### src/rtl/snake_pkg.sv
// Shared direction encoding and helpers for the snake head logic.
package snake_pkg;

    localparam logic [1:0] DIR_UP    = 2'd0;
    localparam logic [1:0] DIR_DOWN  = 2'd1;
    localparam logic [1:0] DIR_LEFT  = 2'd2;
    localparam logic [1:0] DIR_RIGHT = 2'd3;

    function automatic logic [1:0] opposite_dir(input logic [1:0] dir);
        logic [1:0] opp;
        case (dir)
            DIR_UP:    opp = DIR_DOWN;
            DIR_DOWN:  opp = DIR_UP;
            DIR_LEFT:  opp = DIR_RIGHT;
            DIR_RIGHT: opp = DIR_LEFT;
            default:   opp = DIR_LEFT;
        endcase
        return opp;
    endfunction

endpackage

### src/rtl/snake_step_timer.sv
// Step pacing counter: counts 0..TICK_DIV-1 while run is high, holds otherwise.
// tick is combinational and marks the terminal count of a running timer.
module snake_step_timer #(
    parameter int TICK_DIV = 5_000_000
) (
    input  logic clock,
    input  logic resetn,
    input  logic run,
    output logic tick
);

    localparam int CW = $clog2(TICK_DIV);
    localparam logic [CW-1:0] LAST = CW'(TICK_DIV - 1);

    logic [CW-1:0] count_r;

    // Step counter with wrap at the terminal value; frozen while not running
    always_ff @(posedge clock or negedge resetn) begin
        if (!resetn) begin
            count_r <= {CW{1'b0}};
        end else if (run) begin
            if (count_r == LAST) begin
                count_r <= {CW{1'b0}};
            end else begin
                count_r <= count_r + CW'(1);
            end
        end else begin
            count_r <= count_r;
        end
    end

    assign tick = run && (count_r == LAST);

endmodule

### src/rtl/snake_head_stepper.sv
// Snake head motion: direction arbitration, reversal rejection and paced head stepping.
// Optional SNAKE_WALL_KILL_EN: leaving the grid sets a sticky game_over instead of wrapping.
module snake_head_stepper
    import snake_pkg::*;
#(
    parameter int GRID_W   = 40,
    parameter int GRID_H   = 30,
    parameter int XW       = 6,
    parameter int YW       = 5,
    parameter int TICK_DIV = 5_000_000,
    parameter int START_X  = 20,
    parameter int START_Y  = 15
) (
    input  logic          clock,
    input  logic          resetn,
    input  logic          enable,
    input  logic          up,
    input  logic          down,
    input  logic          left,
    input  logic          right,
    output logic [XW-1:0] head_x,
    output logic [YW-1:0] head_y,
    output logic [1:0]    heading,
    output logic          step,
    output logic          game_over
);

    localparam logic [XW-1:0] X_MAX = XW'(GRID_W - 1);
    localparam logic [YW-1:0] Y_MAX = YW'(GRID_H - 1);

    logic [XW-1:0] head_x_r;
    logic [YW-1:0] head_y_r;
    logic [1:0]    heading_r;
    logic [1:0]    pending_r;
    logic          step_r;

    logic          go_s;
    logic          hit_s;
    logic          run_s;
    logic          tick_s;
    logic          req_valid_s;
    logic          req_ok_s;
    logic [1:0]    req_dir_s;
    logic [XW-1:0] next_x_s;
    logic [YW-1:0] next_y_s;

    assign run_s = enable && !go_s;

    snake_step_timer #(
        .TICK_DIV (TICK_DIV)
    ) u_timer (
        .clock  (clock),
        .resetn (resetn),
        .run    (run_s),
        .tick   (tick_s)
    );

    // Priority-resolve request pulses; reversals are judged against the committed heading only
    always_comb begin
        req_valid_s = 1'b1;
        req_dir_s   = DIR_RIGHT;
        if (up) begin
            req_dir_s = DIR_UP;
        end else if (down) begin
            req_dir_s = DIR_DOWN;
        end else if (left) begin
            req_dir_s = DIR_LEFT;
        end else if (right) begin
            req_dir_s = DIR_RIGHT;
        end else begin
            req_valid_s = 1'b0;
        end
        req_ok_s = req_valid_s && (req_dir_s != opposite_dir(heading_r));
    end

    // Next head cell in the pending direction, wrapping at the grid edges without overflow
    always_comb begin
        next_x_s = head_x_r;
        next_y_s = head_y_r;
        case (pending_r)
            DIR_UP:   next_y_s = (head_y_r == {YW{1'b0}}) ? Y_MAX : head_y_r - YW'(1);
            DIR_DOWN: next_y_s = (head_y_r == Y_MAX) ? {YW{1'b0}} : head_y_r + YW'(1);
            DIR_LEFT: next_x_s = (head_x_r == {XW{1'b0}}) ? X_MAX : head_x_r - XW'(1);
            default:  next_x_s = (head_x_r == X_MAX) ? {XW{1'b0}} : head_x_r + XW'(1);
        endcase
    end

`ifdef SNAKE_WALL_KILL_EN
    logic game_over_r;

    // A move is fatal when it would cross the edge the pending direction points at
    always_comb begin
        hit_s = 1'b0;
        case (pending_r)
            DIR_UP:   hit_s = (head_y_r == {YW{1'b0}});
            DIR_DOWN: hit_s = (head_y_r == Y_MAX);
            DIR_LEFT: hit_s = (head_x_r == {XW{1'b0}});
            default:  hit_s = (head_x_r == X_MAX);
        endcase
    end

    // Sticky wall-hit flag, cleared only by reset
    always_ff @(posedge clock or negedge resetn) begin
        if (!resetn) begin
            game_over_r <= 1'b0;
        end else if (tick_s && hit_s) begin
            game_over_r <= 1'b1;
        end else begin
            game_over_r <= game_over_r;
        end
    end

    assign go_s = game_over_r;
`else
    assign hit_s = 1'b0;
    assign go_s  = 1'b0;
`endif

    // Head, heading and pending state; the request seen in a terminal cycle feeds the next step
    always_ff @(posedge clock or negedge resetn) begin
        if (!resetn) begin
            head_x_r  <= XW'(START_X);
            head_y_r  <= YW'(START_Y);
            heading_r <= DIR_RIGHT;
            pending_r <= DIR_RIGHT;
            step_r    <= 1'b0;
        end else begin
            step_r <= 1'b0;
            if (tick_s && !hit_s) begin
                heading_r <= pending_r;
                head_x_r  <= next_x_s;
                head_y_r  <= next_y_s;
                step_r    <= 1'b1;
            end else begin
                heading_r <= heading_r;
            end
            if (req_ok_s && !go_s) begin
                pending_r <= req_dir_s;
            end else begin
                pending_r <= pending_r;
            end
        end
    end

    assign head_x    = head_x_r;
    assign head_y    = head_y_r;
    assign heading   = heading_r;
    assign step      = step_r;
    assign game_over = go_s;

endmodule

### config.mk
export PLATFORM = asap7
export DESIGN_NAME = snake_head_stepper
export DESIGN_NICKNAME = d
export VERILOG_FILES = /design/src/rtl/snake_pkg.sv /design/src/rtl/snake_step_timer.sv /design/src/rtl/snake_head_stepper.sv
export SDC_FILE = /design/constraint.sdc
export NUM_CORES = 1
export LEC_CHECK = 0
export CAP_MARGIN = 20
export CORE_ASPECT_RATIO = 0.7
export CORE_UTILIZATION = 40
export CORNER = TC
export DETAILED_ROUTE_END_ITERATION = 7
export DONT_BUFFER_PORTS = 1
export SYNTH_ARGS = -nofsm -noshare
export SYNTH_HDL_FRONTEND = slang
export SYNTH_HIERARCHICAL = 1
export SYNTH_MINIMUM_KEEP_SIZE = 0
export SYNTH_SLANG_ARGS = --single-unit
### constraint.sdc
# times in ps, capacitances in fF
create_clock -name clock -period 510 [get_ports clock]
set_input_delay 102 -clock clock [delete_from_list [all_inputs] [get_ports clock]]
set_output_delay 102 -clock clock [all_outputs]
set_load 1 [all_outputs]
Word level (Yosys, flattened, before mapping)
Cells that the tools add are included.
- add/subtract/negate cells: 5
- eq/ne operators: 9
- mux-type cells: 16
- bitwise gates (word level): 1
- reduce and logical (&&, ||, !) cells: 10
- operators by type and width (cell ; count):
    $add 23x1->23 const B ; 1
    $eq 23x23->1 const B ; 1
    $mux 23 ; 1
    $mux 6 ; 2
    $pmux 6 s2 ; 1
    $mux 5 ; 2
    $pmux 5 s2 ; 1
    $pmux 2 s4 ; 1
    $add 6x1->6 const B ; 1
    $eq 2x2->1 const B ; 3
    $eq 6x6->1 const B ; 1
    $logic_not 6->1 ; 1
    $mux 1 ; 6
    $sub 6x1->6 const B ; 1
    $add 5x1->5 const B ; 1
    $eq 5x5->1 const B ; 1
    $logic_not 5->1 ; 1
    $sub 5x1->5 const B ; 1
    $eq 2x1->1 const B ; 2
    $logic_not 2->1 ; 2
    $mux 2 ; 2
    $reduce_and 2->1 ; 2
    $logic_and 1x1->1 ; 2
    $ne 2x2->1 ; 1
    3 further kinds ; 3
- register bits: 39

Longest topological paths before layout
Gate-level depths: netlist (run 1).
- depth after elaboration: 5
- mapped depth: 9
- gate-level depth less buffers: 8

Cells and area by module
The synthesis (run 1) kept the hierarchy.
- by module, submodules not included (module ; instances ; cells an instance ; area an instance (µm²)):
    snake_step_timer ; 1 ; 126 ; 19.625
    snake_head_stepper ; 1 ; 142 ; 18.298

Worst setup path after synthesis (run 1)
OpenSTA, ideal clock, no wires.
- path type: input to register
- start point: input enable
- end point: register head_x_r[3] (netlist: head_x[3])
- setup time: 8.7 ps
- arrival: 329.0 ps
- path slack: 172.2 ps
- stages on the path: 8
- buffers on the path: 1
- cell sequence: INVx1 > OR2x2 > NOR2x1 > AND5x1 > BUFx2 > OA211x2 > NOR2x1 > OR3x1
- word-level cells in the longest chain between the ends: 2
- RTL lines (what ; RTL line ; source):
    start, declared ; snake_head_stepper.sv:16 ; input logic enable,
    $logic_and 1x1->1 ; snake_step_timer.sv:32 ; assign tick = run && (count_r == LAST);
    net tick_s ; snake_head_stepper.sv:40 ; logic tick_s;
    $reduce_and 2->1 (no source line) ; -- ;
    end signal, assigned ; snake_head_stepper.sv:122 ; head_x_r <= XW'(START_X);
    end signal, assigned ; snake_head_stepper.sv:131 ; head_x_r <= next_x_s;
    end, declared ; snake_head_stepper.sv:31 ; logic [XW-1:0] head_x_r;
The timed path passes the listed nets, and every way through them passes these cells.
A chain may end at the register's enable or synchronous reset.

Worst setup path in the final report (run 1)
- start point: register u_timer.count_r[11]
- end point: register head_y_r[2] (netlist: head_y[2])
- word-level cells in the longest chain between the ends: 3
- RTL lines (what ; RTL line ; source):
    start, declared ; snake_step_timer.sv:15 ; logic [CW-1:0] count_r;
    start signal, assigned ; snake_step_timer.sv:20 ; count_r <= {CW{1'b0}};
    start signal, assigned ; snake_step_timer.sv:23 ; count_r <= {CW{1'b0}};
    start signal, assigned ; snake_step_timer.sv:25 ; count_r <= count_r + CW'(1);
    $eq 23x23->1 ; snake_step_timer.sv:32 ;
    $logic_and 1x1->1 ; snake_step_timer.sv:32 ;
    net tick_s ; snake_head_stepper.sv:40 ;
    $reduce_and 2->1 (no source line) ; -- ;
    end signal, assigned ; snake_head_stepper.sv:123 ; head_y_r <= YW'(START_Y);
    end signal, assigned ; snake_head_stepper.sv:132 ; head_y_r <= next_y_s;
    end, declared ; snake_head_stepper.sv:32 ; logic [YW-1:0] head_y_r;
The timed path passes the listed nets, and every way through them passes these cells.

==> results.py, run 1 <==
metrics = {
    "yosys": {
        "ys_seq_elements": 39,
        "syn-cell-area_sq_um": 37.9,
        "synth_xor_area_share_pct": 8.46,
        "synth_ff_type": "DFFASRHQNx1",
        "synth_top_area_cell": "DFFASRHQNx1",
        "synth.distinct_cells": 37,
        "seq_area_frac_synth_pct": 39.0,
        "yosys.area_share.simple_pct": 30.7,
        "synth_async_sr_flop_share_pct": 100,
        "yosysTopAreaCellShare_pct": 39.0,
        "synth-compound-area-share_pct": 13.1,
        "synthAdderAreaFrac_pct": 0,
        "synth_comb_area_leader": "simple AND/OR/NAND/NOR gates",
        "synthTopCellsByArea": "DFFASRHQNx1, OR4x1, XOR2x2, OR3x1, XNOR2x2",
        "ys_warn_count": 33,
        "synthCells": 268,
        "syn_avg_cell_area_sq_um": 0.142,
    },
    "timing": {
        "timing.fmax_mhz": 2550,
        "timing.setup.tns_ps": 0,
        "finalCritPeriodShare_pct": 76.8,
        "finClkSkew_ps": 3.50,
        "rsz0062_at_grt": "false",
        "setup-violations-final": 0,
        "finalHoldViolations": 0,
        "finalMaxSlewViolations": 0,
        "post-route-min-period_ps": 392,
        "relSlewSlack_pct": 47.7,
        "hold_ws_ps": 18.0,
        "max_slew.worst_pin.slew_ps": 167,
    },
    "clock_tree": {
        "htreeDepth": 2,
        "cts_setup_buffers": 0,
        "cts_tree": "done",
        "cts_hold_buffers": 0,
        "clk_pin_slew_worst_paths_ps": 24,
        "insertion_delay_ps": 56,
        "cts_resized": 0,
        "clockBufferDepth": 2,
        "clock-root-buffer": "BUFx4",
        "cts_buffers": 5,
        "clock-sinks": 39,
    },
    "worst_setup_path": {
        "critPathMaxStageDelay_ps": 88,
        "worstReg2RegEnd": "head_y[2]$_DFFE_PN1P_",
        "cp.arrival_ps": 431,
        "cp.required_ps": 549,
        "crit_slowest_cell": "DFFASRHQNx1",
        "endpoint_kind": "flop",
        "path_cells": "INVx1 > AND4x1 > AND5x1 > AND5x1 > NAND2x1 > OA22x2 > NOR2x1 > OR4x1",
        "cp_common_cell": "AND5x1",
        "crit_type": "flop to flop",
        "reg2regPathDepth": 8,
        "crit_path_start_kind": "flop",
        "reg2reg_from": "u_timer/count_r[11]$_DFFE_PN0P_",
        "ff2ff_setup_slack_ps": 118,
        "crit_fanout": 15,
    },
    "global_routing": {
        "gr-total-overflow": 0,
        "grt_pass1_wl_mm": 1.10,
        "grt_max_degree": 40,
        "use_m2_pct": 16.1,
        "use_m3_pct": 10.8,
        "grtUsageTotal_pct": 6.19,
        "use_m4_pct": 2.39,
        "top_usage_layer": "M2",
        "grt_pass1_vias": 2307,
    },
    "final_layout": {
        "n_antenna_cell": 0,
        "instances_no_fill": 350,
        "layout-drive-gt1-share_pct": 22.9,
        "layout.nets": 298,
        "mostFrequentLayoutCells": "DFFASRHQNx1, TIEHIx1, INVx1",
        "area_growth_pct": 6.50,
    },
    "route": {
        "first_pass_iters": 4,
        "vias_per_cell": 7.49,
        "ant_nets": 0,
        "wire_per_inst_microns": 1.95,
        "dr_total_vias": 2623,
        "wl_microns": 681,
        "drt_iter0_drc": 103,
        "drcViolationCount": 0,
    },
    "floorplan": {
        "coreArea_sq_um": 90.9,
        "io_pins": 22,
        "fp.dieH_microns": 10.1,
        "fp-row-count": 29,
        "die_x_microns": 13.6,
        "die_area_sq_um": 138,
        "initial_core_util_pct": 41.7,
    },
    "power": {
        "p_leak_nw": 27.2,
        "p_per_area_nw_per_um2": 5560,
        "ir_drop_mv": 1.58,
        "p_total_w": 0.000224,
    },
    "place": {
        "gp_routability_congestion": 0.537,
        "dp_cells": 342,
        "portBuffers": 0,
        "dp_hpwl_microns": 483,
    },
    "outcome": {
        "outcome": "finished, final reports clean",
    },
    "job": {
        "max_cap_viol_count": 0,
    },
    "hold_path": {
        "hold_path_class": "primary input to async pin",
    },
}
## per-layer routing
| layer | part of all wire, % | wire length (microns) |
|---|---|---|
| M7 | 0 | 0 |
| M6 | 0 | 0 |
| M5 | 2.3 | 16 |
| M4 | 9.3 | 63 |
| M3 | 44 | 301 |
| M2 | 44 | 299 |
## cells in the mapped netlist, types with 9 or more instances
library cell	number
NAND2x1	12
DFFASRHQNx1	39
XOR2x2	11
OA21x2	10
OR4x1	23
BUFx2	9
AND4x1	9
AND3x1	12
NOR2x1	13
XNOR2x2	9
INVx1	27
AND5x1	9
OR3x1	17
## power breakdown
part | leakage [nW] | internal, W | switching, W
combinational | 18.7 | 0.0000243 | 0.0000176
clock | 1.52 | 0.0000423 | 0.0000307
sequential | 6.95 | 0.0000905 | 0.0000189
total | 27.2 | 0.000157 | 0.0000673
## final cells by class
type,instances,area (sq um)
Clock buffer,8,1.12
Fill cell,481,50.5
Inverter,28,1.24
Multi-Input combinational cell,177,19.8
Sequential cell,39,14.8
Tap cell,58,1.69
Tie cell,40,1.75
## state kept, by name, summed over array words and instances (netlist names)
| signal | cells |
|---|---|
| step | 1 |
| heading | 2 |
| pending_r | 2 |
| head_y | 5 |
| head_x | 6 |
| u_timer/count_r | 23 |
## kinds of logic after synthesis
group | count (synthesis)
AND/OR/NAND/NOR | 119
buffers and inverters | 49
flip-flops | 39
AO/OA/AOI/OAI | 38
XOR/XNOR | 20
other | 3
## worst max path at each step
stage	to	start	cells past startpoint
3_3_place_gp	head_y[2]$_DFFE_PN1P_	enable	8
5_1_grt	head_y[2]$_DFFE_PN1P_	u_timer/count_r[11]$_DFFE_PN0P_	8
6_report	head_y[2]$_DFFE_PN1P_	u_timer/count_r[11]$_DFFE_PN0P_	8
2_1_floorplan	head_x[3]$_DFFE_PN0P_	enable	8
3_5_place_dp	head_y[2]$_DFFE_PN1P_	enable	8
4_1_cts	head_y[2]$_DFFE_PN1P_	u_timer/count_r[11]$_DFFE_PN0P_	8
## critical path: cells and delay by family, from the launching register on
family	cells	cell delay [ps]
compound gates	1	40
simple gates	6	226
flops	1	88
buf+inv	1	18
## stage by stage
step | setup slack [ps] | instance area, sq um | util (%)
3_5_place_dp | 121 | 39.3 | 43.2
2_1_floorplan | 172 | 39.5 | -
6_report | 118 | 40.4 | 44.4
3_3_place_gp | 131 | 39.3 | 43.2
5_1_grt | 102 | 40.4 | 44.4
4_1_cts | 120 | 40.4 | 44.4
Note: power is estimated with default switching activity, not from simulation.
==> inputs of run 2 (changes only) <==
clock period = 390 ps   (was 510 ps; I/O delays follow)
==> run 2 against run 1 <==
Effect of this change:
- utilization increased by 0.77 points
- clock skew shrank 0.52 ps
- sequential cell count unchanged
- via count increased by 1.8%
- setup slack worse by 84 ps
- critical endpoint unchanged
- cell count rose by 3.1%
- clock-buffer cell count decreased by 2
==> results.py, run 2 (same netlist as run 1, synthesis figures left out) <==
metrics = {
    "global_routing": {
        "grt_max_degree": 40,
        "grt_pass1_vias": 2305,
        "gr-total-overflow": 0,
        "grtUsageTotal_pct": 6.49,
        "grt_pass1_wl_mm": 1.12,
    },
    "route": {
        "wire_per_inst_microns": 1.96,
        "wl_m4_microns": 85,
        "drcViolationCount": 0,
        "vias_per_cell": 7.39,
        "wl_microns": 708,
        "first_pass_iters": 4,
        "dr_total_vias": 2669,
        "wl_m3_microns": 303,
        "drt_iter0_drc": 90,
        "m2_length_microns": 299,
        "ant_nets": 0,
    },
    "final_layout": {
        "mostFrequentLayoutCells": "DFFASRHQNx1, TIEHIx1, INVx1",
        "register_area_sq_um": 14.8,
        "layout.nets": 309,
        "top_register": "u_timer/count_r",
        "largest_register_ffs": 23,
        "multi_input_area_sq_um": 19.8,
        "area_growth_pct": 8.34,
        "n_antenna_cell": 0,
        "fillers": 473,
        "instances_no_fill": 361,
        "layout-drive-gt1-share_pct": 25.7,
    },
    "timing": {
        "finClkSkew_ps": 2.98,
        "timing.fmax_mhz": 2810,
        "setup-violations-final": 0,
        "max_slew.worst_pin.slew_ps": 190,
        "finalCritPeriodShare_pct": 91.2,
        "finalMaxSlewViolations": 0,
        "timing.setup.tns_ps": 0,
        "rsz0062_at_grt": "false",
        "finalHoldViolations": 0,
        "post-route-min-period_ps": 356,
        "relSlewSlack_pct": 40.6,
    },
    "floorplan": {
        "fp.dieH_microns": 10.1,
        "die_area_sq_um": 138,
        "io_pins": 22,
        "coreArea_sq_um": 90.9,
        "die_x_microns": 13.6,
        "fp-row-count": 29,
        "initial_core_util_pct": 41.7,
    },
    "power": {
        "ir_drop_mv": 2.03,
        "p_leak_nw": 28.1,
        "p_per_area_nw_per_um2": 6910,
    },
    "worst_setup_path": {
        "reg2reg_from": "u_timer/count_r[0]$_DFFE_PN0P_",
        "crit_path_start_kind": "flop",
        "endpoint_kind": "flop",
        "cp.required_ps": 432,
        "ff2ff_setup_slack_ps": 34,
        "reg2regPathDepth": 8,
        "crit_type": "flop to flop",
        "critPathMaxStageDelay_ps": 75,
        "crit_fanout": 12,
        "cp.arrival_ps": 397,
        "path_cells": "OR2x2 > OR2x2 > NOR2x1 > AND5x1 > NAND2x1 > OA22x2 > NOR2x1 > OR4x1",
        "worstReg2RegEnd": "head_y[2]$_DFFE_PN1P_",
        "crit_slowest_cell": "AND5x1",
    },
    "clock_tree": {
        "insertion_delay_ps": 57,
        "cts_resized": 0,
        "clk_pin_slew_worst_paths_ps": 25,
        "htreeDepth": 2,
        "cts_tree": "done",
        "cts_buffers": 5,
        "clock-sinks": 39,
        "cts_setup_buffers": 0,
        "clock-root-buffer": "BUFx4",
        "clockBufferDepth": 2,
    },
    "hold_path": {
        "hold_end": "u_timer/count_r[0]$_DFFE_PN0P_",
        "min_from": "enable",
        "hold_depth": 1,
        "hold_path_class": "primary input to flop",
    },
    "outcome": {
        "outcome": "finished, final reports clean",
    },
    "job": {
        "max_cap_viol_count": 0,
    },
    "place": {
        "portBuffers": 0,
        "dp_hpwl_microns": 504,
        "gp_routability_congestion": 0.536,
        "dp_cells": 352,
    },
}
==> run 2: cell types whose count changed in the layout (fill, tap and decap cells not counted) <==
cell,before,now
INVx4,0,1
BUFx2,0,1
BUFx8,0,1
INVx5,0,1
BUFx3,0,10
BUFx10,3,0
==> run 2: worst max-delay path by stage <==
stage / from / endpoint / slack, ps / cells after the start
after floorplan: u_timer/count_r[11]$_DFFE_PN0P_ / head_x[3]$_DFFE_PN0P_ / 58 / 9
after global placement: u_timer/count_r[0]$_DFFE_PN0P_ / head_y[1]$_DFFE_PN1P_ / 48 / 7
after detailed placement: u_timer/count_r[0]$_DFFE_PN0P_ / head_y[2]$_DFFE_PN1P_ / 41 / 8
after CTS: u_timer/count_r[0]$_DFFE_PN0P_ / head_y[2]$_DFFE_PN1P_ / 36 / 8
after global routing: u_timer/count_r[0]$_DFFE_PN0P_ / head_y[2]$_DFFE_PN1P_ / 20 / 8
final: u_timer/count_r[0]$_DFFE_PN0P_ / head_y[2]$_DFFE_PN1P_ / 34 / 8
==> run 2: worst max-delay path: cells and delay by family (launching register included) <==
family | cells | cell delay, ps
AND/OR/NAND/NOR | 7 | 225
flip-flops | 1 | 74
AO/OA/AOI/OAI | 1 | 39
==> run 2: cell type report <==
type                    count  share of cell area, %
multi-input cells         177                   48.2
flip-flops and latches     39                   36.0
inverters                  28                   3.02
clock buffers               6                   1.67
well taps                  58                   4.12
repair buffers             11                   2.31
clock inverters             2                  0.461
tie cells                  40                   4.26
==> run 2: metrics by stage <==
stage	util (%)	instance area, sq um	total power [W]	hold WS, ps	setup WS [ps]
after floorplan	-	39.5	0.000201	51.3	58.0
after global placement	44.2	40.1	0.000205	55.9	47.8
after detailed placement	44.2	40.1	0.000205	57.4	40.5
after CTS	45.2	41.1	0.000285	25.6	35.7
after global routing	45.2	41.1	0.000294	23.9	20.4
final	45.2	41.1	0.000284	27.8	34.3
==> run 2: power by group <==
part	internal, W	leakage [nW]	switching, W	total, W
registers	0.000118	6.95	0.0000204	0.000139
clock network	0.0000347	1.07	0.0000432	0.0000779
logic	0.0000355	20.0	0.0000318	0.0000673
total	0.000188	28.1	0.0000954	0.000284
==> run 2: metal layers <==
layer,part of all wire (%),up-vias,global-route usage (%)
M1,-,983,-
M4,12,18,2.51
M3,43,160,11.1
M7,0,-,0
M5,2.7,0,1.44
M2,42,1508,16.9
M6,0,0,0
==> run 2: timing repair <==
action | in CTS | in global routing
setup endpoints to repair | 0 | 0
hold buffers | 1 | 0
endpoints found under the hold margin | 39 | 0
==> inputs of run 3 (changes only) <==
--- a/config.mk
+++ b/config.mk
@@ -12,4 +12,5 @@
 export DETAILED_ROUTE_END_ITERATION = 7
 export DONT_BUFFER_PORTS = 1
+export REMOVE_ABC_BUFFERS = 1
 export SYNTH_ARGS = -nofsm -noshare
 export SYNTH_HDL_FRONTEND = slang
--- a/constraint.sdc
+++ b/constraint.sdc
@@ -3,3 +3,3 @@
 set_input_delay 78 -clock clock [delete_from_list [all_inputs] [get_ports clock]]
 set_output_delay 78 -clock clock [all_outputs]
-set_load 1 [all_outputs]
+set_load 10 [all_outputs]
==> run 3 against run 2 <==
Effect of this change:
- utilization is 0.16 points higher
- routed wire length is 1.4% lower
- cell count grew 0.28%
- die area stayed put
- critical path type unchanged
- largest power group unchanged
- highest routed layer unchanged
==> results.py, run 3 (same netlist as run 1, synthesis figures left out) <==
metrics = {
    "outcome": {
        "outcome": "finished, final reports clean",
    },
    "floorplan": {
        "die_x_microns": 13.6,
        "initial_core_util_pct": 41.7,
        "io_pins": 22,
        "fp-row-count": 29,
        "fp.dieH_microns": 10.1,
        "coreArea_sq_um": 90.9,
        "die_area_sq_um": 138,
    },
    "hold_path": {
        "hold_path_class": "primary input to flop",
        "hold_depth": 1,
        "min_from": "enable",
    },
    "timing": {
        "finalCritPeriodShare_pct": 86.3,
        "finalHoldViolations": 0,
        "finClkSkew_ps": 4.03,
        "post-route-min-period_ps": 337,
        "setup_ws_ps": 53.2,
        "finalMaxSlewViolations": 0,
        "relSlewSlack_pct": 41.0,
        "max_slew.worst_pin.slew_ps": 189,
        "setup-violations-final": 0,
        "timing.setup.tns_ps": 0,
        "rsz0062_at_grt": "false",
        "timing.fmax_mhz": 2970,
    },
    "power": {
        "p_per_area_nw_per_um2": 6970,
        "ir_drop_mv": 1.72,
        "p_total_w": 0.000287,
        "p_leak_nw": 28.5,
    },
    "place": {
        "gp_routability_congestion": 0.554,
        "post-place-ws_ps": 56.4,
        "portBuffers": 0,
        "place_area_sq_um": 40.2,
        "dp_hpwl_microns": 514,
    },
    "global_routing": {
        "gr-total-overflow": 0,
        "grt_max_degree": 40,
        "grt_pass1_wl_mm": 1.15,
        "grtUsageTotal_pct": 6.55,
        "grt_pass1_vias": 2356,
    },
    "clock_tree": {
        "insertion_delay_ps": 56,
        "cts_tree": "done",
        "clock-root-buffer": "BUFx4",
        "clock-sinks": 39,
        "htreeDepth": 2,
        "cts_buffers": 5,
        "clk_pin_slew_worst_paths_ps": 24,
        "clockBufferDepth": 2,
        "cts_resized": 0,
    },
    "worst_setup_path": {
        "worst-path-buf-inv": 1,
        "cp.depth": 8,
        "crit_fanout": 9,
        "crit_slowest_cell": "DFFASRHQNx1",
        "cp.arrival_ps": 389,
        "crit_type": "flop to flop",
        "path_cells": "OR2x2 > OR2x2 > NOR2x1 > AND5x1 > BUFx3 > OA211x2 > NOR2x1 > OR3x1",
        "reg2regPathDepth": 8,
        "crit_path_start_kind": "flop",
        "critPathLaunch": "u_timer/count_r[0]$_DFFE_PN0P_",
        "endpoint_kind": "flop",
        "cp.required_ps": 442,
        "reg2reg_from": "u_timer/count_r[0]$_DFFE_PN0P_",
        "critPathMaxStageDelay_ps": 72,
        "cpLargestDelayFamily": "simple AND/OR/NAND/NOR gates",
    },
    "route": {
        "drt_iter0_drc": 57,
        "wl_m3_microns": 274,
        "m2_length_microns": 322,
        "vias_per_cell": 7.44,
        "dr_total_vias": 2695,
        "drcViolationCount": 0,
        "ant_nets": 0,
        "first_pass_iters": 3,
        "wire_per_inst_microns": 1.93,
        "wl_microns": 698,
        "wl_m4_microns": 84,
        "highest_layer": "M5",
    },
    "final_layout": {
        "layout-drive-gt1-share_pct": 26.0,
        "utilization_pct": 45.4,
        "fin_area_sq_um": 41.2,
        "largest_register_ffs": 23,
        "top_register": "u_timer/count_r",
        "n_antenna_cell": 0,
        "fillers": 480,
        "layout.nets": 310,
        "mostFrequentLayoutCells": "DFFASRHQNx1, TIEHIx1, INVx1",
        "register_area_sq_um": 14.8,
        "multi_input_area_sq_um": 19.8,
        "area_growth_pct": 8.73,
    },
    "job": {
        "max_cap_viol_count": 0,
    },
}
## run 3: changes by cell type in the layout (fill, tap and decap cells not counted)
cell	before	now
BUFx2	1	2
BUFx3	10	11
BUFx8	1	2
INVx4	1	0
INVx5	1	0
## run 3: final cells by class
type	count	share of cell area, %
tie	40	4.24
inverter	28	3.01
tap	58	4.10
timing repair buffer	12	2.51
sequential	39	35.9
clock buffer	8	2.26
multi-input combinational	177	48.0
## run 3: final timing paths
kind,endpoint,slack [ps]
hold / removal,u_timer/count_r[0]$_DFFE_PN0P_,29
hold reg to reg,head_y[4]$_DFFE_PN0P_,70
max in group asynchronous,head_x[2]$_DFFE_PN1P_,250
min in group asynchronous,u_timer/count_r[5]$_DFFE_PN0P_,53
setup / recovery,head_x[3]$_DFFE_PN0P_,53
setup reg to reg,head_x[3]$_DFFE_PN0P_,53
## run 3: power breakdown
part	switching (W)	internal, W
Sequential	0.0000203	0.000118
Combinational	0.0000316	0.0000352
Clock	0.0000390	0.0000428
## run 3: worst register-to-register path, stage delays in order, from the launching register on
cell         delay (ps)
DFFASRHQNx1          72
OR2x2                36
OR2x2                31
NOR2x1               19
AND5x1               63
BUFx3                36
OA211x2              33
NOR2x1               11
OR3x1                32
## run 3: metal layers
metal / global-route usage [%] / up-vias
M1: - / 985
M2: 17.8 / 1512
M3: 10.4 / 180
M4: 2.68 / 18
M5: 1.51 / 0
M6: 0 / 0
M7: 0 / -
## run 3: metrics by stage
| step | hold WS, ps | cells |
|---|---|---|
| floorplan | 51.3 | 284 |
| global placement | 57.1 | 353 |
| detailed placement | 56.4 | 353 |
| CTS | 27.5 | 362 |
| global route | 25.7 | 362 |
| finish | 28.8 | 362 |
## run 3: timing repair
item | 4_1_cts | 5_1_grt
endpoints found under the hold margin | 39 | 0
setup buffers | 0 | 0
hold buffers | 1 | 0
